The PDK used here is IHP SG13G2 with a modified .lib file: the timing, capacitance and power values were changed, while the .lef, .gds and wire RC files are unchanged. All results below are for the modified .lib, and differ from what the original PDK gives.

`config.mk`:
```
export PLATFORM = ihp-sg13g2
export DESIGN_NAME = m_mc_ctrl_flat
export DESIGN_NICKNAME = d
export VERILOG_FILES = /design/src/rtl/m_mc_ctrl_if.sv /design/src/rtl/m_mc_ctrl.sv /design/src/flat_wrapper.sv
export SDC_FILE = /design/constraint.sdc
export NUM_CORES = 1
export LEC_CHECK = 0
export ABC_CLOCK_PERIOD_IN_PS = 900
export BUFFER_PORTS_ARGS = -buffer_cell sg13g2_buf_2
export CAP_MARGIN = 10
export CORE_AREA = 20 20 83 86
export CTS_BUF_LIST = sg13g2_buf_8
export DETAILED_ROUTE_END_ITERATION = 12
export DIE_AREA = 0 0 103 106
export GPL_TIMING_DRIVEN = 0
export LIB_FILES = /design/modified/sg13g2_stdcell_typ_1p20V_25C.lib
export PLACE_DENSITY_LB_ADDON = 0.15
export SLEW_MARGIN = 10
export SYNTH_ARGS = -nofsm -noshare
export SYNTH_HDL_FRONTEND = slang
export SYNTH_SLANG_ARGS = --single-unit
export TNS_END_PERCENT = 10
```
`constraint.sdc`:
```
create_clock -name w_clk -period 0.9 [get_ports w_clk]
set_input_delay 0.18 -clock w_clk [delete_from_list [all_inputs] [get_ports w_clk]]
set_output_delay 0.18 -clock w_clk [all_outputs]
set_load 0.02 [all_outputs]
```
`src/rtl/m_mc_ctrl_if.sv`:
```
// Handshake bundle between the multi-cycle sequencer and the RV32I datapath.
// master = sequencer side, slave = datapath side.
interface m_mc_ctrl_if #(parameter int W_CNT = 32);
  logic             w_run;
  logic             w_r, w_i, w_s, w_b, w_u, w_j, w_ld;
  logic [4:0]       w_rd;
  logic             w_tkn;
  logic             w_mem_rdy;
  logic             w_imem_re;
  logic             w_ir_we;
  logic             w_pc_we;
  logic             w_pc_sel;
  logic             w_rf_we;
  logic             w_dmem_re;
  logic             w_dmem_we;
  logic             w_halt;
  logic [2:0]       w_state;
  logic [W_CNT-1:0] w_cycles;
  logic [W_CNT-1:0] w_instret;

  modport master (
    input  w_run, w_r, w_i, w_s, w_b, w_u, w_j, w_ld, w_rd, w_tkn, w_mem_rdy,
    output w_imem_re, w_ir_we, w_pc_we, w_pc_sel, w_rf_we, w_dmem_re, w_dmem_we,
           w_halt, w_state, w_cycles, w_instret
  );

  modport slave (
    output w_run, w_r, w_i, w_s, w_b, w_u, w_j, w_ld, w_rd, w_tkn, w_mem_rdy,
    input  w_imem_re, w_ir_we, w_pc_we, w_pc_sel, w_rf_we, w_dmem_re, w_dmem_we,
           w_halt, w_state, w_cycles, w_instret
  );
endinterface

```
`src/rtl/m_mc_ctrl.sv`:
```
// Five-step (IF/ID/EX/MEM/WB) sequencer gating PC/IR/RF/DMEM enables for RV32I.
// Define MC_CTRL_PERF_CNT_EN to build the active-cycle and retired-instruction counters.
module m_mc_ctrl #(
  parameter int W_CNT = 32
) (
  input logic          w_clk,
  input logic          w_rst,
  m_mc_ctrl_if.master  bus
);

  typedef enum logic [2:0] {
    IDLE = 3'd0,
    IF   = 3'd1,
    ID   = 3'd2,
    EX   = 3'd3,
    MEM  = 3'd4,
    WB   = 3'd5,
    HALT = 3'd6
  } state_t;

  state_t state, nxt, ret;

  // R/I/U/J all take the default EX->WB path, so only their existence matters.
  logic unused_flags;
  assign unused_flags = ^{bus.w_r, bus.w_i, bus.w_u, bus.w_j};

  assign bus.w_state = state;

  always_comb begin
    ret           = bus.w_run ? IF : IDLE;
    nxt           = IDLE;
    bus.w_imem_re = 1'b0;
    bus.w_ir_we   = 1'b0;
    bus.w_pc_we   = 1'b0;
    bus.w_pc_sel  = 1'b0;
    bus.w_rf_we   = 1'b0;
    bus.w_dmem_re = 1'b0;
    bus.w_dmem_we = 1'b0;
    bus.w_halt    = 1'b0;
    case (state)
      IDLE: nxt = bus.w_run ? IF : IDLE;
      IF: begin
        bus.w_imem_re = 1'b1;
        bus.w_ir_we   = bus.w_mem_rdy;
        nxt           = bus.w_mem_rdy ? ID : IF;
      end
      ID: nxt = EX;
      EX: begin
        if (bus.w_b) begin
          bus.w_pc_we  = 1'b1;
          bus.w_pc_sel = bus.w_tkn;
          nxt          = ret;
        end else if (bus.w_s || bus.w_ld) begin
          nxt = MEM;
        end else begin
          nxt = WB;
        end
      end
      MEM: begin
        // Load wins if both flags ever show up, keeping the memory requests one-hot.
        bus.w_dmem_re = bus.w_ld;
        bus.w_dmem_we = bus.w_s && !bus.w_ld;
        if (!bus.w_mem_rdy) begin
          nxt = MEM;
        end else if (bus.w_ld) begin
          nxt = WB;
        end else begin
          bus.w_pc_we = 1'b1;
          nxt         = ret;
        end
      end
      WB: begin
        bus.w_rf_we = 1'b1;
        bus.w_pc_we = 1'b1;
        nxt         = (bus.w_rd == 5'd30) ? HALT : ret;
      end
      HALT: begin
        bus.w_halt = 1'b1;
        nxt        = HALT;
      end
      default: nxt = IDLE;
    endcase
  end

  always_ff @(posedge w_clk or posedge w_rst) begin
    if (w_rst) state <= IDLE;
    else       state <= nxt;
  end

`ifdef MC_CTRL_PERF_CNT_EN
  logic [W_CNT-1:0] cycles, instret;

  always_ff @(posedge w_clk or posedge w_rst) begin
    if (w_rst) begin
      cycles  <= '0;
      instret <= '0;
    end else begin
      if (state != IDLE && state != HALT) cycles <= cycles + W_CNT'(1);
      if (bus.w_pc_we)                    instret <= instret + W_CNT'(1);
    end
  end

  assign bus.w_cycles  = cycles;
  assign bus.w_instret = instret;
`else
  assign bus.w_cycles  = '0;
  assign bus.w_instret = '0;
`endif

endmodule

```
`src/flat_wrapper.sv`:
```
// flat-port wrapper written by rule: the top's interface ports become plain ports
module m_mc_ctrl_flat 
#(
  parameter int W_CNT = 32
)
  (w_clk, w_rst, bus_w_run, bus_w_r, bus_w_i, bus_w_s, bus_w_b, bus_w_u, bus_w_j, bus_w_ld, bus_w_rd, bus_w_tkn, bus_w_mem_rdy, bus_w_imem_re, bus_w_ir_we, bus_w_pc_we, bus_w_pc_sel, bus_w_rf_we, bus_w_dmem_re, bus_w_dmem_we, bus_w_halt, bus_w_state, bus_w_cycles, bus_w_instret);
  m_mc_ctrl_if #(.W_CNT(W_CNT)) bus_i ();
  input logic w_clk;
  input logic w_rst;
  input wire logic [$bits(bus_i.w_run)-1:0] bus_w_run;
  input wire logic [$bits(bus_i.w_r)-1:0] bus_w_r;
  input wire logic [$bits(bus_i.w_i)-1:0] bus_w_i;
  input wire logic [$bits(bus_i.w_s)-1:0] bus_w_s;
  input wire logic [$bits(bus_i.w_b)-1:0] bus_w_b;
  input wire logic [$bits(bus_i.w_u)-1:0] bus_w_u;
  input wire logic [$bits(bus_i.w_j)-1:0] bus_w_j;
  input wire logic [$bits(bus_i.w_ld)-1:0] bus_w_ld;
  input wire logic [$bits(bus_i.w_rd)-1:0] bus_w_rd;
  input wire logic [$bits(bus_i.w_tkn)-1:0] bus_w_tkn;
  input wire logic [$bits(bus_i.w_mem_rdy)-1:0] bus_w_mem_rdy;
  output wire logic [$bits(bus_i.w_imem_re)-1:0] bus_w_imem_re;
  output wire logic [$bits(bus_i.w_ir_we)-1:0] bus_w_ir_we;
  output wire logic [$bits(bus_i.w_pc_we)-1:0] bus_w_pc_we;
  output wire logic [$bits(bus_i.w_pc_sel)-1:0] bus_w_pc_sel;
  output wire logic [$bits(bus_i.w_rf_we)-1:0] bus_w_rf_we;
  output wire logic [$bits(bus_i.w_dmem_re)-1:0] bus_w_dmem_re;
  output wire logic [$bits(bus_i.w_dmem_we)-1:0] bus_w_dmem_we;
  output wire logic [$bits(bus_i.w_halt)-1:0] bus_w_halt;
  output wire logic [$bits(bus_i.w_state)-1:0] bus_w_state;
  output wire logic [$bits(bus_i.w_cycles)-1:0] bus_w_cycles;
  output wire logic [$bits(bus_i.w_instret)-1:0] bus_w_instret;
  assign bus_i.w_run = bus_w_run;
  assign bus_i.w_r = bus_w_r;
  assign bus_i.w_i = bus_w_i;
  assign bus_i.w_s = bus_w_s;
  assign bus_i.w_b = bus_w_b;
  assign bus_i.w_u = bus_w_u;
  assign bus_i.w_j = bus_w_j;
  assign bus_i.w_ld = bus_w_ld;
  assign bus_i.w_rd = bus_w_rd;
  assign bus_i.w_tkn = bus_w_tkn;
  assign bus_i.w_mem_rdy = bus_w_mem_rdy;
  assign bus_w_imem_re = bus_i.w_imem_re;
  assign bus_w_ir_we = bus_i.w_ir_we;
  assign bus_w_pc_we = bus_i.w_pc_we;
  assign bus_w_pc_sel = bus_i.w_pc_sel;
  assign bus_w_rf_we = bus_i.w_rf_we;
  assign bus_w_dmem_re = bus_i.w_dmem_re;
  assign bus_w_dmem_we = bus_i.w_dmem_we;
  assign bus_w_halt = bus_i.w_halt;
  assign bus_w_state = bus_i.w_state;
  assign bus_w_cycles = bus_i.w_cycles;
  assign bus_w_instret = bus_i.w_instret;
  m_mc_ctrl #(.W_CNT(W_CNT)) u_core (.w_clk(w_clk), .w_rst(w_rst), .bus(bus_i));
endmodule
```
`ihp-sg13g2_excerpts/config.mk`:
```
# Excerpt of ihp-sg13g2/config.mk
# The design's config.mk overrides what is set with ?=.
export DONT_USE_CELLS += \
sg13g2_lgcp_1 \
sg13g2_sighold \
sg13g2_slgcp_1 \
sg13g2_dfrbp_2
export IO_PLACER_V ?= Metal2
export IO_PLACER_H ?= Metal3
export MIN_ROUTING_LAYER    ?= Metal2
export MAX_ROUTING_LAYER    ?= Metal5
```
`ihp-sg13g2_excerpts/tech.lef`:
```
# Excerpt of ihp-sg13g2/lef/sg13g2_tech.lef
LAYER Metal2
  TYPE ROUTING ;
  DIRECTION VERTICAL ;
  PITCH 0.48 ;
  WIDTH 0.20 ;
END Metal2
LAYER Metal3
  TYPE ROUTING ;
  DIRECTION HORIZONTAL ;
  PITCH 0.42 ;
  WIDTH 0.20 ;
END Metal3
LAYER Metal4
  TYPE ROUTING ;
  DIRECTION VERTICAL ;
  PITCH 0.48 ;
  WIDTH 0.20 ;
END Metal4
LAYER Metal5
  TYPE ROUTING ;
  DIRECTION HORIZONTAL ;
  PITCH 0.42 ;
  WIDTH 0.20 ;
END Metal5
# Excerpt of ihp-sg13g2/lef/sg13g2_stdcell.lef
SITE CoreSite
  CLASS CORE ;
  SIZE 0.48 BY 3.78 ;
END CoreSite
```
`ihp-sg13g2_excerpts/setRC.tcl`:
```
# Excerpt of ihp-sg13g2/setRC.tcl
# Resistance in kohm and capacitance in pF, per um of wire. Final timing uses extracted values instead.
set_layer_rc -layer Metal2 -resistance 2.53519E-03 -capacitance 1.69121E-04
set_layer_rc -layer Metal3 -resistance 1.54329E-03 -capacitance 1.82832E-04
set_layer_rc -layer Metal4 -resistance 6.31424E-04 -capacitance 1.66454E-04
set_layer_rc -layer Metal5 -resistance 6.84051E-04 -capacitance 8.57431E-05
set_wire_rc -signal -resistance 2.07259E-03 -capacitance 1.73072E-04
set_wire_rc -clock -resistance 2.48603E-03 -capacitance 1.44812E-04
```
`ihp-sg13g2_excerpts/modified/cells.lib`:
```
/* Modified .lib (not the original IHP SG13G2 values) */
/* An excerpt, not the whole library; the values are the modified ones that the flow read. Cells:
   for some kinds of gate, the type with the most instances after synthesis of the first run. It
   also covers part of the worst setup path after layout of the first run. Delay tables are given
   for some arcs of that path, cut to the rows and columns near its slews and loads. Further tables
   are examples, with their first few index points only. Everything else is left out. */
/* /design/modified/sg13g2_stdcell_typ_1p20V_25C.lib (modified) */
library (sg13g2_stdcell_typ_1p20V_25C) {
  delay_model : table_lookup;
  capacitive_load_unit (1,pf);
  leakage_power_unit : "1pW";
  time_unit : "1ns";
  voltage_unit : "1V";
  input_threshold_pct_fall : 50;
  input_threshold_pct_rise : 50;
  nom_voltage : 1.2;
  output_threshold_pct_fall : 50;
  output_threshold_pct_rise : 50;
  slew_lower_threshold_pct_fall : 20;
  slew_lower_threshold_pct_rise : 20;
  slew_upper_threshold_pct_fall : 80;
  slew_upper_threshold_pct_rise : 80;
  power_lut_template (POWER_7x7ds1) {
    variable_1 : input_transition_time;
    variable_2 : total_output_net_capacitance;
  }
  lu_table_template (TIMING_DELAY_7x7ds1) {
    variable_1 : input_net_transition;
    variable_2 : total_output_net_capacitance;
  }
  power_lut_template (passive_POWER_7x1ds1) {
    variable_1 : input_transition_time;
  }
  cell (sg13g2_a21oi_1) {
    area : 9.072;
    cell_leakage_power : 100.74;
    pin (Y) {
      direction : "output";
      function : "!((A1*A2)+B1)";
      timing () {
        related_pin : "A2";
        timing_sense : negative_unate;
        timing_type : combinational;
        cell_fall (TIMING_DELAY_7x7ds1) {
          index_1 ("0.0186, 0.0966");
          index_2 ("0.001, 0.0234");
          values ( \
            "0.0275476, 0.0870931", \
            "0.0456909, 0.110617" \
          );
        }
      }
    }
    pin (A1) {
      direction : "input";
      capacitance : 0.00358656;
      rise_capacitance : 0.00355324;
      fall_capacitance : 0.00361988;
    }
    pin (A2) {
      direction : "input";
      capacitance : 0.00362889;
      rise_capacitance : 0.00368403;
      fall_capacitance : 0.00357376;
    }
    pin (B1) {
      direction : "input";
      capacitance : 0.00342517;
      rise_capacitance : 0.00350907;
      fall_capacitance : 0.00334127;
    }
  }
  cell (sg13g2_and2_1) {
    area : 9.072;
    cell_leakage_power : 166.508;
    pin (X) {
      direction : "output";
      function : "(A*B)";
      timing () {
        related_pin : "A";
        timing_sense : positive_unate;
        timing_type : combinational;
        cell_rise (TIMING_DELAY_7x7ds1) {
          index_1 ("0.0186, 0.0966");
          index_2 ("0.001, 0.0234, 0.039");
          values ( \
            "0.0490601, 0.0999607, 0.132301", \
            "0.0728805, 0.124501, 0.156785" \
          );
        }
      }
    }
    pin (A) {
      direction : "input";
      capacitance : 0.0022883;
      rise_capacitance : 0.00228993;
      fall_capacitance : 0.00228667;
    }
    pin (B) {
      direction : "input";
      capacitance : 0.00228251;
      rise_capacitance : 0.00233055;
      fall_capacitance : 0.00223447;
    }
  }
  cell (sg13g2_buf_1) {
    area : 7.2576;
    cell_leakage_power : 150.031;
    pin (X) {
      direction : "output";
      function : "A";
      internal_power () {
        related_pin : "A";
        rise_power (POWER_7x7ds1) {
          index_1 ("0.0186, 0.0966");
          index_2 ("0.001, 0.0234");
          values ( \
            "0.00468582, 0.00502202", \
            "0.0044633, 0.00473887" \
          );
        }
      }
    }
    pin (A) {
      direction : "input";
      capacitance : 0.00199178;
      rise_capacitance : 0.0020176;
      fall_capacitance : 0.00196596;
    }
  }
  cell (sg13g2_buf_2) {
    area : 9.072;
    pin (X) {
      direction : "output";
      function : "A";
      timing () {
        related_pin : "A";
        timing_sense : positive_unate;
        timing_type : combinational;
        cell_rise (TIMING_DELAY_7x7ds1) {
          index_1 ("0.0186, 0.0966");
          index_2 ("0.001, 0.0468");
          values ( \
            "0.0499008, 0.11232", \
            "0.0832225, 0.146603" \
          );
        }
      }
    }
    pin (A) {
      direction : "input";
      capacitance : 0.00230495;
      rise_capacitance : 0.00234344;
      fall_capacitance : 0.00226646;
    }
  }
  cell (sg13g2_buf_4) {
    area : 14.5152;
    pin (X) {
      direction : "output";
      function : "A";
      timing () {
        related_pin : "A";
        timing_sense : positive_unate;
        timing_type : combinational;
        cell_rise (TIMING_DELAY_7x7ds1) {
          index_1 ("0.0186, 0.0966, 0.174");
          index_2 ("0.001, 0.0936, 0.156");
          values ( \
            "0.0630678, 0.13036, 0.16954", \
            "0.10018, 0.168525, 0.207501", \
            "0.126441, 0.196987, 0.235813" \
          );
        }
      }
    }
    pin (A) {
      direction : "input";
      capacitance : 0.00325789;
      rise_capacitance : 0.0033961;
      fall_capacitance : 0.0031197;
    }
  }
  cell (sg13g2_dfrbpq_1) {
    area : 48.9888;
    cell_leakage_power : 372.677;
    pin (Q) {
      direction : "output";
      function : "IQ";
      timing () {
        related_pin : "CLK";
        timing_sense : non_unate;
        timing_type : rising_edge;
        cell_rise (TIMING_DELAY_7x7ds1) {
          index_1 ("0.0186, 0.0966");
          index_2 ("0.001, 0.0234");
          values ( \
            "0.114108, 0.161736", \
            "0.141535, 0.189582" \
          );
        }
      }
    }
    pin (CLK) {
      direction : "input";
      capacitance : 0.00299125;
      rise_capacitance : 0.0032069;
      fall_capacitance : 0.00273967;
      internal_power () {
        rise_power (passive_POWER_7x1ds1) {
          index_1 ("0.0186, 0.0966, 0.174");
          values ( \
            "0.00629668, 0.00607648, 0.00609153" \
          );
        }
      }
    }
    pin (D) {
      direction : "input";
      capacitance : 0.00153319;
      rise_capacitance : 0.00152229;
      fall_capacitance : 0.0015441;
    }
    pin (RESET_B) {
      direction : "input";
      capacitance : 0.00549359;
      rise_capacitance : 0.00550432;
      fall_capacitance : 0.00548465;
    }
    ff (IQ,IQN) {
      clear : "RESET_B'";
      clocked_on : "CLK";
      next_state : "D";
    }
  }
  cell (sg13g2_inv_1) {
    area : 5.4432;
    cell_leakage_power : 66.7834;
    pin (Y) {
      direction : "output";
      function : "!(A)";
      timing () {
        related_pin : "A";
        timing_sense : negative_unate;
        timing_type : combinational;
        cell_rise (TIMING_DELAY_7x7ds1) {
          index_1 ("0.0186, 0.0966, 0.174");
          index_2 ("0.001, 0.0234");
          values ( \
            "0.0242663, 0.100178", \
            "0.0470034, 0.150307", \
            "0.058362, 0.190015" \
          );
        }
      }
    }
    pin (A) {
      direction : "input";
      capacitance : 0.00332624;
      rise_capacitance : 0.00338627;
      fall_capacitance : 0.00326622;
    }
  }
  cell (sg13g2_nand2_1) {
    area : 7.2576;
    cell_leakage_power : 57.6844;
    pin (Y) {
      direction : "output";
      function : "!(A*B)";
      timing () {
        related_pin : "A";
        timing_sense : negative_unate;
        timing_type : combinational;
        cell_rise (TIMING_DELAY_7x7ds1) {
          index_1 ("0.0186, 0.0966");
          index_2 ("0.001, 0.0234, 0.039");
          values ( \
            "0.0211277, 0.0807801, 0.120989", \
            "0.0406462, 0.120447, 0.162091" \
          );
        }
      }
    }
    pin (A) {
      direction : "input";
      capacitance : 0.0034054;
      rise_capacitance : 0.00345462;
      fall_capacitance : 0.00335618;
    }
    pin (B) {
      direction : "input";
      capacitance : 0.00351418;
      rise_capacitance : 0.00365332;
      fall_capacitance : 0.00337504;
    }
  }
  cell (sg13g2_nor2b_1) {
    area : 9.072;
    cell_leakage_power : 110.719;
    pin (Y) {
      direction : "output";
      function : "!(A+!B_N)";
      timing () {
        related_pin : "B_N";
        timing_sense : positive_unate;
        timing_type : combinational;
        cell_rise (TIMING_DELAY_7x7ds1) {
          index_1 ("0.0186, 0.0966");
          index_2 ("0.001, 0.0234");
          values ( \
            "0.04601, 0.130047", \
            "0.0674746, 0.15167" \
          );
        }
      }
      internal_power () {
        related_pin : "B_N";
        rise_power (POWER_7x7ds1) {
          index_1 ("0.0186, 0.0966");
          index_2 ("0.001, 0.0234, 0.039");
          values ( \
            "0.00401657, 0.00417054, 0.00415955", \
            "0.00392486, 0.00412194, 0.00420818" \
          );
        }
      }
    }
    pin (A) {
      direction : "input";
      capacitance : 0.00283578;
      rise_capacitance : 0.00290746;
      fall_capacitance : 0.00276409;
    }
    pin (B_N) {
      direction : "input";
      capacitance : 0.00219795;
      rise_capacitance : 0.00222725;
      fall_capacitance : 0.00216867;
    }
  }
  cell (sg13g2_o21ai_1) {
    area : 9.072;
    cell_leakage_power : 145.636;
    pin (Y) {
      direction : "output";
      function : "!((A1+A2)*B1)";
      timing () {
        related_pin : "A2";
        timing_sense : negative_unate;
        timing_type : combinational;
        cell_rise (TIMING_DELAY_7x7ds1) {
          index_1 ("0.0186, 0.0966");
          index_2 ("0.001, 0.0234");
          values ( \
            "0.0438629, 0.162273", \
            "0.065923, 0.188994" \
          );
        }
      }
    }
    pin (A1) {
      direction : "input";
      capacitance : 0.00273096;
      rise_capacitance : 0.00280599;
      fall_capacitance : 0.00265593;
    }
    pin (A2) {
      direction : "input";
      capacitance : 0.00270589;
      rise_capacitance : 0.00285731;
      fall_capacitance : 0.00255446;
    }
    pin (B1) {
      direction : "input";
      capacitance : 0.0025998;
      rise_capacitance : 0.00267269;
      fall_capacitance : 0.00252691;
    }
  }
  cell (sg13g2_or2_1) {
    area : 9.072;
    cell_leakage_power : 91.916;
    pin (X) {
      direction : "output";
      function : "(A+B)";
      timing () {
        related_pin : "A";
        timing_sense : positive_unate;
        timing_type : combinational;
        cell_rise (TIMING_DELAY_7x7ds1) {
          index_1 ("0.0186, 0.0966");
          index_2 ("0.001, 0.0234, 0.039");
          values ( \
            "0.0366384, 0.0795216, 0.107753", \
            "0.0607948, 0.104018, 0.132284" \
          );
        }
      }
    }
    pin (A) {
      direction : "input";
      capacitance : 0.00237;
      rise_capacitance : 0.00236093;
      fall_capacitance : 0.00237906;
    }
    pin (B) {
      direction : "input";
      capacitance : 0.00220524;
      rise_capacitance : 0.002255;
      fall_capacitance : 0.00215546;
    }
  }
  cell (sg13g2_tielo) {
    area : 7.2576;
    cell_leakage_power : 72.31;
    pin (L_LO) {
      direction : "output";
      function : "0";
    }
  }
}
```
Results with the modified .lib:
Cells and area after synthesis of the first run, for the excerpt's cell types

Instances and area:

| cell                         | number | area (sq um) |
|---|---|---|
| buf_1                        | 64     | 464.5 |
| nor2b_1                      | 6      | 54.4 |
| nand2_1                      | 5      | 36.3 |
| dfrbpq_1                     | 3      | 147.0 |
| a21oi_1                      | 3      | 27.2 |
| and2_1                       | 3      | 27.2 |
| o21ai_1                      | 3      | 27.2 |
| inv_1                        | 3      | 16.3 |
| buf_4                        | 1      | 14.5 |
| buf_2                        | 1      | 9.1 |
| or2_1                        | 1      | 9.1 |
| tielo                        | 1      | 7.3 |
| types not in the excerpt (9) | 16     | 157.8 |
| total                        | 110    | 997.8 |

Worst setup path after layout of the first run, arc by arc

With extracted wires. A load is pins plus wire; the timer also models wire resistance, so a delay can differ from the table's value at that load.

Kind: flip-flop to output port
Clock arrival at the launching flip-flop: 0.1011 ns

Arcs:

| cell     | arc      | transitions  | wire delay to the input (ns) | input transition (ns) | fanout | load (pF) | cell delay (ns) |
|---|---|---|---|---|---|---|---|
| dfrbpq_1 | CLK to Q | rise to rise | 0.0000                       | 0.0159                | 2      | 0.0078    | 0.1276 |
| buf_4    | A to X   | rise to rise | 0.0001                       | 0.0304                | 3      | 0.0156    | 0.0793 |
| buf_4    | A to X   | rise to rise | 0.0001                       | 0.0290                | 8      | 0.0371    | 0.0940 |
| nor2b_1  | B_N to Y | rise to rise | 0.0006                       | 0.0463                | 1      | 0.0045    | 0.0666 |
| a21oi_1  | A2 to Y  | rise to fall | 0.0000                       | 0.0389                | 1      | 0.0030    | 0.0378 |
| o21ai_1  | A2 to Y  | fall to rise | 0.0000                       | 0.0273                | 1      | 0.0041    | 0.0629 |
| buf_2    | A to X   | rise to rise | 0.0000                       | 0.0592                | 1      | 0.0221    | 0.0961 |

Arrival: 0.6665 ns
Required time: 0.7200 ns
Slack: 0.0535 ns

Results with the modified .lib:
==> impl_metrics.env, run 1 <==
export IMPL_crit_path_top_delay_cell="dfrbpq_1"
export IMPL_critPathMaxFanout=8
export IMPL_antenna_found_initial=0
export IMPL_timing_final_ws_setup_ps=53.47
export IMPL_fanout_violations=0
export IMPL_synthToLayoutAreaGrowth_pct=78.18
export IMPL_diodes=0
export IMPL_status="finished, final reports clean"
export IMPL_drtIter0Drc=31
export IMPL_cts_tree="done"
export IMPL_synth_top_area_share_pct=46.55
export IMPL_remaining_drc_errors=0
export IMPL_num_rows=16
export IMPL_dr_pass1_iters=4
export IMPL_nets=220
export IMPL_cp_cell_sequence="buf_4 -> buf_4 -> nor2b_1 -> a21oi_1 -> o21ai_1 -> buf_2"
export IMPL_finalMaxSlewViolations=0
export IMPL_core_area_um2=3774
export IMPL_clock_skew_ps=0.2858
export IMPL_synth_top_flop_cell="dfrbpq_1"
export IMPL_multi_input_comb_area_um2=353.8
export IMPL_critical_path_class="reg2out"
export IMPL_worstMarginPinSlew_ps=157.8
export IMPL_path_buf_inv=3
export IMPL_cts_sinks=3
export IMPL_slew_headroom_pct=93.71
export IMPL_synth_cell_type_count=21
export IMPL_ys_seq_elements=3
export IMPL_leakage_nw=159.7
export IMPL_powerDensity_nw_per_um2=632.8
export IMPL_syn_inst=110
export IMPL_nFillCells=261
export IMPL_max_freq_ghz=1.181
export IMPL_grt_max_degree=9
export IMPL_seqCellArea_um2=147.0
export IMPL_ant_nets=0
export IMPL_cpLargestDelayFamily="buffers and inverters"
export IMPL_die_area_um2=10920
export IMPL_io_buffers=23
export IMPL_drt_total_wl_um=3687
export IMPL_grt_overflow_total=0
export IMPL_maxCapViolCount=0
export IMPL_clkLatencyLatePin_ps=100
export IMPL_cp_arrival_ps=670
export IMPL_cts_hold_buf=0
export IMPL_dieHeight_um=106
export IMPL_drive_gt1_share_pct=17.33
export IMPL_start_util_pct=26.44
export IMPL_slowest_delay_ps=130
export IMPL_hold_path_class="in2reg"
export IMPL_synth_avg_cell_area_um2=9.072
export IMPL_syn_cell_area_um2=997.9
export IMPL_vias_per_cell=3.233
export IMPL_clkSlewWorstSetupHoldPaths_ps=20
export IMPL_power_total_w=0.001125
export IMPL_required_ps=720
export IMPL_end_kind="output pin"
export IMPL_grt_pass1_vias=694
export IMPL_synth_most_common_cell="buf_1"
export IMPL_cts_setup_buffers=0
export IMPL_cp_common_cell="buf_4"
export IMPL_place_congestion=0.5873
export IMPL_vias=653
export IMPL_tap_cells=0
export IMPL_hold_violations=0
export IMPL_synth_top_cell_by_area="buf_1"
export IMPL_synthTopCellsByArea="buf_1 47%, dfrbpq_1 15%, nor2b_1 5.5%, nand2_1 3.6%, nand4_1 3.3%"
export IMPL_setup_viol=0
export IMPL_largest_register_ffs=3
export IMPL_ys_top_cells_by_count="64 x buf_1, 6 x nor2b_1, 5 x nand2_1"
export IMPL_clockBufferDepth=2
export IMPL_start_kind="flop"
export IMPL_root_buffer="buf_8"
export IMPL_dp_slack_ps=49.17
export IMPL_synth_seq_area_share_pct=14.73
export IMPL_h_tree_depth=1
export IMPL_die_w_um=103
export IMPL_track_usage_pct=4.633
export IMPL_wire_per_inst_um=18.25
export IMPL_hpwl_um=3474
export IMPL_ir_drop_mv=2.581
export IMPL_grt_pass1_wl_um=5335
export IMPL_fin_crit_sh_pct=94.06
export IMPL_cts_made_buffers=3
export IMPL_ios=92
export IMPL_yosysWarnings=1
export IMPL_min_period_ps=846.5
export IMPL_rsz0062_at_grt="true"
## what timing repair did
item                                    4_1_cts  5_1_grt
endpoints found under the setup margin        5        5
gates cloned                                  0        0
pin swaps                                     0        0
resized for setup                             4        3
## layout make-up
class / instances / share of cell area, %
plain buffers: 66 / 27.45
repair buffers: 25 / 13.06
clock buffers: 3 / 3.980
flip-flops and latches: 3 / 8.265
clock inverters: 1 / 0.3061
inverters: 3 / 0.9184
multi-input cells: 37 / 19.90
tie cells: 64 / 26.12
## kinds of logic after synthesis
family	count (synthesis)	share of synthesized area, %
AND/OR/NAND/NOR	29	26.37
buffers and inverters	69	50.55
AO/OA/AOI/OAI	8	7.629
other	1	0.7273
flip-flops	3	14.73
## worst min-delay path, stage by stage
cell	delay, ps
buf_2	50
nand4_1	60
o21ai_1	40
## worst paths after layout
kind                                        from               endpoint  slack, ps  cells past startpoint
setup / recovery           u_core.bus.w_state[1]            bus_w_pc_we         50                      6
hold / removal                       bus_w_rd[3]  u_core.bus.w_state[2]        260                      3
setup reg to reg           u_core.bus.w_state[1]  u_core.bus.w_state[0]        280                      6
hold reg to reg            u_core.bus.w_state[0]  u_core.bus.w_state[2]        300                      3
max in group asynchronous                  w_rst  u_core.bus.w_state[1]        580                      2
min in group asynchronous                  w_rst  u_core.bus.w_state[0]        310                      2
## per-layer routing
layer | track usage [%] | up-vias | wire length, um
Metal3 | 7.307 | 2 | 1545
Metal5 | 0 | - | 0
Metal1 | - | 402 | -
Metal4 | 0 | 0 | 2
Metal2 | 11.91 | 249 | 2140
## report_power, final
group          internal, W  total, W  switching (W)
registers         0.000150  0.000177      0.0000265
logic             0.000253  0.000688       0.000435
clock network     0.000202  0.000260      0.0000582
## stage by stage
| stage | instances | area [um^2] | utilization [%] | hold slack (ps) | setup TNS (ps) |
|---|---|---|---|---|---|
| after floorplan | 173 | 1455 | - | 267.3 | 0 |
| after global placement | 196 | 1664 | 44.09 | 317.1 | 0 |
| after detailed placement | 198 | 1678 | 44.47 | 303.8 | 0 |
| after CTS | 202 | 1765 | 46.78 | 255.4 | 0 |
| after global routing | 202 | 1778 | 47.12 | 269.6 | -23.21 |
| final | 202 | 1778 | 47.12 | 256.9 | 0 |
## cells in the final DEF (no fill, tap or decap), types with 2 or more instances in the layout
cell	count
buf_2	25
nor2b_2	4
a21oi_1	3
buf_1	64
buf_8	3
dfrbpq_1	3
o21ai_1	3
tielo	64
nand2b_1	2
nand4_1	3
nor2b_1	3
buf_4	2
nand2_1	5
and2_1	3
inv_1	4
nor2_1	3
a22oi_1	2
Power figures use the tool's default switching activity.
==> inputs of run 2 (changes only) <==
--- a/config.mk
+++ b/config.mk
@@ -5,6 +5,7 @@
 export SDC_FILE = /design/constraint.sdc
 export NUM_CORES = 1
 export LEC_CHECK = 0
+export ABC_AREA = 1
 export ABC_CLOCK_PERIOD_IN_PS = 900
 export BUFFER_PORTS_ARGS = -buffer_cell sg13g2_buf_2
 export CAP_MARGIN = 10
Results with the modified .lib:
==> impl_metrics.env, run 2 <==
export IMPL_clock_skew_ps=0.09594
export IMPL_start_kind="flop"
export IMPL_dp_cells=201
export IMPL_synth_cell_type_count=16
export IMPL_cp_arrival_ps=640
export IMPL_switchingPower_w=0.0005452
export IMPL_cp_cell_sequence="inv_4 -> nor3_2 -> inv_2 -> nand3_1 -> buf_2"
export IMPL_dieHeight_um=106
export IMPL_synth_most_common_cell="buf_1"
export IMPL_end_kind="output pin"
export IMPL_remaining_drc_errors=0
export IMPL_metal4_wirelength_um=38
export IMPL_root_buffer="buf_8"
export IMPL_powerDensity_nw_per_um2=621.2
export IMPL_power_total_w=0.001097
export IMPL_clkSlewWorstSetupHoldPaths_ps=20
export IMPL_grt_pass1_vias=683
export IMPL_h_tree_depth=1
export IMPL_critical_path_class="reg2out"
export IMPL_finalMaxSlewViolations=0
export IMPL_intPower_w=0.0005513
export IMPL_drt_metal2_wl_um=2080
export IMPL_start_util_pct=27.12
export IMPL_cpLargestDelayFamily="buffers and inverters"
export IMPL_drtIter0Drc=21
export IMPL_cts_made_buffers=3
export IMPL_synthTopCellsByArea="buf_1 45%, dfrbpq_1 14%, nor2_1 6.4%, nand3_1 5.3%, nor3_1 5.3%"
export IMPL_synthToLayoutAreaGrowth_pct=72.52
export IMPL_num_rows=16
export IMPL_cts_resized=0
export IMPL_ir_drop_mv=2.189
export IMPL_grt_pass1_wl_um=5205
export IMPL_path_buf_inv=3
export IMPL_tap_cells=0
export IMPL_swShare_pct=49.72
export IMPL_critPathMaxFanout=6
export IMPL_setup_viol=0
export IMPL_stdcell_area_um2=1765
export IMPL_metal3_length_um=1547
export IMPL_p_seq_share_pct=21.2
export IMPL_vias_per_cell=3.283
export IMPL_clkLatencyLatePin_ps=100
export IMPL_layout_common_cells="64 x buf_1, 64 x tielo, 23 x buf_2"
export IMPL_core_area_um2=3774
export IMPL_diodes=0
export IMPL_cts_tree="done"
export IMPL_place_congestion=0.5725
export IMPL_die_w_um=103
export IMPL_syn_inst=115
export IMPL_syn_cell_area_um2=1023
export IMPL_ios=92
export IMPL_hold_violations=0
export IMPL_min_period_ps=823.5
export IMPL_synth_top_flop_cell="dfrbpq_1"
export IMPL_cts_setup_buffers=0
export IMPL_cts_sinks=3
export IMPL_yosysWarnings=1
export IMPL_combPwrFrac_pct=55.2
export IMPL_fin_crit_sh_pct=91.50
export IMPL_slowest_delay_ps=190
export IMPL_slew_headroom_pct=94.55
export IMPL_die_area_um2=10920
export IMPL_clockBufferDepth=2
export IMPL_worstMarginPinSlew_ps=136.8
export IMPL_fanout_violations=0
export IMPL_grt_max_degree=9
export IMPL_largest_register_ffs=3
export IMPL_synth_avg_cell_area_um2=8.898
export IMPL_dr_pass1_iters=4
export IMPL_hold_slack_ps=243.5
export IMPL_rsz0062_at_grt="false"
export IMPL_drt_total_wl_um=3666
export IMPL_track_usage_pct=4.605
export IMPL_cts_hold_buf=0
export IMPL_ys_seq_elements=3
export IMPL_hold_path_class="in2reg"
export IMPL_status="finished, final reports clean"
export IMPL_synth_top_area_share_pct=45.39
export IMPL_antenna_found_initial=0
export IMPL_wire_per_inst_um=17.88
export IMPL_vias=673
export IMPL_clkPwrFrac_pct=23.7
export IMPL_post_dp_cell_area_um2=1689
export IMPL_setup_tns_final_ps=0
export IMPL_ys_top_cells_by_count="64 x buf_1, 9 x nor2_1, 8 x inv_1"
export IMPL_maxCapViolCount=0
export IMPL_synth_seq_area_share_pct=14.36
export IMPL_ant_nets=0
export IMPL_crit_path_top_delay_cell="dfrbpq_1"
export IMPL_drive_gt1_share_pct=16.10
export IMPL_leakage_nw=161.8
export IMPL_final_cells=205
export IMPL_io_buffers=23
export IMPL_grt_overflow_total=0
export IMPL_synth_top_cell_by_area="buf_1"
export IMPL_hpwl_um=3434
export IMPL_nets=223
export IMPL_max_freq_ghz=1.214
export IMPL_required_ps=720
## run 2: cell count changes after synthesis, moves of 3 or more
| cell | delta |
|---|---|
| nand4_1 | -3 |
| inv_1 | +5 |
| nor2b_1 | -3 |
| a21oi_1 | -3 |
| nor3_1 | +5 |
| nor2_1 | +5 |
| nand3_1 | +5 |
| and2_1 | -3 |
## run 2: cell type report
type,count,area (um^2)
buffer,64,464.5
clock buffer,3,70.76
multi-input combinational,36,332.0
fill,254,2009
tie,64,464.5
timing repair buffer,23,208.7
sequential,3,147.0
clock inverter,1,5.443
inverter,11,72.58
## run 2: power by group through the flow
stage                     Combinational [W]  Clock [W]  Sequential [W]
final                              0.000605   0.000259        0.000232
after global routing               0.000679   0.000278        0.000240
after CTS                          0.000591   0.000263        0.000231
after detailed placement           0.000587          0        0.000231
after global placement             0.000589          0        0.000230
after floorplan                    0.000403          0        0.000251
## run 2: cells by family (layout without fill, tap and decap cells)
group | count (synthesis) | after routing | share of synthesized area (%)
flops | 3 | 3 | 14.36
buf+inv | 75 | 102 | 52.48
other cells | 1 | 64 | 0.7092
compound gates | 5 | 5 | 4.965
simple gates | 31 | 31 | 27.48
## run 2: final timing paths
kind | start | end | slack, ps | cells past startpoint
setup / recovery | u_core.bus.w_state[0] | bus_w_pc_we | 80 | 5
hold / removal | bus_w_run | u_core.bus.w_state[0] | 240 | 3
setup reg to reg | u_core.bus.w_state[0] | u_core.bus.w_state[0] | 290 | 6
hold reg to reg | u_core.bus.w_state[2] | u_core.bus.w_state[0] | 320 | 3
max in group asynchronous | w_rst | u_core.bus.w_state[0] | 580 | 2
min in group asynchronous | w_rst | u_core.bus.w_state[2] | 310 | 2
## run 2: per-layer routing
metal / track usage [%] / share of wire, %
Metal3: 7.307 / 42
Metal2: 11.77 / 57
Metal5: 0 / 0
Metal4: 0 / 1.0
## run 2: worst reg2reg max path: stages, from the launching register on
cell      delay [ps]
dfrbpq_1         190
inv_4             60
nor3_2            90
inv_2             70
a21oi_2           40
nor2_1            20
o21ai_1           60
## run 2: through the flow
step / setup WS [ps] / util, %
CTS: 71.58 / 46.78
global route: 22.60 / 46.78
detailed placement: 179.3 / 44.76
floorplan: 125.6 / -
global placement: 182.7 / 44.76
finish: 76.51 / 46.78
==> inputs of run 3 (changes only) <==
--- a/config.mk
+++ b/config.mk
@@ -7,13 +7,12 @@
 export LEC_CHECK = 0
 export ABC_AREA = 1
 export ABC_CLOCK_PERIOD_IN_PS = 900
-export BUFFER_PORTS_ARGS = -buffer_cell sg13g2_buf_2
 export CAP_MARGIN = 10
 export CORE_AREA = 20 20 83 86
 export CTS_BUF_LIST = sg13g2_buf_8
 export DETAILED_ROUTE_END_ITERATION = 12
 export DIE_AREA = 0 0 103 106
-export GPL_TIMING_DRIVEN = 0
+export DONT_BUFFER_PORTS = 1
 export LIB_FILES = /design/modified/sg13g2_stdcell_typ_1p20V_25C.lib
 export PLACE_DENSITY_LB_ADDON = 0.15
 export SLEW_MARGIN = 10
Results with the modified .lib:
==> impl_metrics.env, run 3 (synthesized netlist as in run 2, its figures left out) <==
export IMPL_dr_pass1_iters=4
export IMPL_fanout_violations=0
export IMPL_cts_setup_buffers=0
export IMPL_hold_violations=0
export IMPL_vias_per_cell=3.533
export IMPL_grt_pass1_vias=469
export IMPL_cts_sinks=3
export IMPL_crit_start="u_core.bus.w_state[2]"
export IMPL_clockBufferDepth=2
export IMPL_vias=431
export IMPL_required_ps=720
export IMPL_num_rows=16
export IMPL_nFillCells=271
export IMPL_ios=92
export IMPL_hold_path_class="in2reg"
export IMPL_power_total_w=0.0009866
export IMPL_worstMarginPinSlew_ps=206.3
export IMPL_post_dp_cell_area_um2=1045
export IMPL_clock_skew_ps=0.3993
export IMPL_rsz0062_at_grt="false"
export IMPL_drt_total_wl_um=3303
export IMPL_max_freq_ghz=1.196
export IMPL_diodes=0
export IMPL_powerDensity_nw_per_um2=877.0
export IMPL_cts_tree="done"
export IMPL_nets=140
export IMPL_layout_commonest_cell="tielo"
export IMPL_die_area_um2=10920
export IMPL_cp_arrival_ps=660
export IMPL_drtIter0Drc=26
export IMPL_min_period_ps=835.9
export IMPL_dp_slack_ps=135.9
export IMPL_start_util_pct=27.12
export IMPL_drive_gt1_share_pct=9.836
export IMPL_die_w_um=103
export IMPL_start_kind="flop"
export IMPL_clkLatencyLatePin_ps=100
export IMPL_tap_cells=0
export IMPL_leakage_nw=205.5
export IMPL_setup_viol=0
export IMPL_layout_common_cells="64 x tielo, 9 x inv_1, 9 x nor2_1"
export IMPL_critPathMaxFanout=5
export IMPL_ant_nets=0
export IMPL_hpwl_um=3049
export IMPL_grt_pass1_wl_um=4298
export IMPL_antenna_found_initial=0
export IMPL_place_congestion=0.5791
export IMPL_grt_max_degree=9
export IMPL_grt_overflow_total=0
export IMPL_core_area_um2=3774
export IMPL_r2r_start="u_core.bus.w_state[1]"
export IMPL_status="finished, final reports clean"
export IMPL_track_usage_pct=3.998
export IMPL_io_buffers=0
export IMPL_clkSlewWorstSetupHoldPaths_ps=20
export IMPL_critical_path_class="reg2out"
export IMPL_setup_tns_final_ps=0
export IMPL_min_from="bus_w_run"
export IMPL_timing_final_ws_setup_ps=64.08
export IMPL_finalMaxSlewViolations=0
export IMPL_stdcell_area_um2=1125
export IMPL_root_buffer="buf_8"
export IMPL_wire_per_inst_um=27.07
export IMPL_cts_hold_buf=0
export IMPL_dieHeight_um=106
export IMPL_remaining_drc_errors=0
export IMPL_slew_headroom_pct=91.77
export IMPL_synthToLayoutAreaGrowth_pct=9.929
export IMPL_end_kind="output pin"
export IMPL_h_tree_depth=1
export IMPL_cts_made_buffers=3
export IMPL_ir_drop_mv=1.140
export IMPL_fin_crit_sh_pct=92.88
export IMPL_largest_register_ffs=3
export IMPL_maxCapViolCount=0
==> run 3: cell types whose count changed in the layout (fill, tap and decap cells not counted), sizes merged <==
cell  change
buf      -83
==> run 3: cell type report <==
| type | count | area [um^2] | share of cell area, % |
|---|---|---|---|
| Multi-Input combinational cell | 36 | 332.0 | 29.52 |
| Clock buffer | 3 | 70.76 | 6.290 |
| Sequential cell | 3 | 150.6 | 13.39 |
| Clock inverter | 1 | 5.443 | 0.4839 |
| Inverter | 11 | 72.58 | 6.452 |
| Timing Repair Buffer | 4 | 29.03 | 2.581 |
| Tie cell | 64 | 464.5 | 41.29 |
==> run 3: repair_timing <==
action                     CTS  global route
gates resized for setup      0             2
hold endpoints to repair     0             0
setup endpoints to repair    0             3
==> run 3: metal layers <==
metal | up-vias | track usage [%] | routed length, um
Metal1 | 245 | - | -
Metal2 | 180 | 10.07 | 1835
Metal3 | 6 | 6.452 | 1421
Metal4 | 0 | 0 | 46
Metal5 | - | 0 | 0
==> run 3: worst paths after layout <==
path	end	slack (ps)	cells past startpoint
worst min register to register	u_core.bus.w_state[0]	320	3
worst max register to register	u_core.bus.w_state[2]	250	5
max in group asynchronous	u_core.bus.w_state[2]	630	1
worst min-delay path	u_core.bus.w_state[0]	180	2
min in group asynchronous	u_core.bus.w_state[1]	250	1
worst max-delay path	bus_w_dmem_we	60	4
==> run 3: report_power, final <==
part	total (W)	switching (W)	internal (W)
clock	0.000260	0.0000585	0.000202
combinational	0.000459	0.000351	0.000108
sequential	0.000267	0.000110	0.000158
total	0.000987	0.000519	0.000468
==> run 3: through the flow <==
step           utilization [%]  cells  hold WS [ps]
3_3_place_gp             27.69    118         288.5
5_1_grt                  29.81    122         186.7
6_report                 29.81    122         178.9
3_5_place_dp             27.69    118         284.6
2_1_floorplan                -    178         268.4
4_1_cts                  29.71    122         178.8
==> run 3: critical path: stages, from the launching register on <==
cell and delay (ps):
dfrbpq_1 180, inv_4 60, nor3_2 70, inv_1 70, nor3_1 180
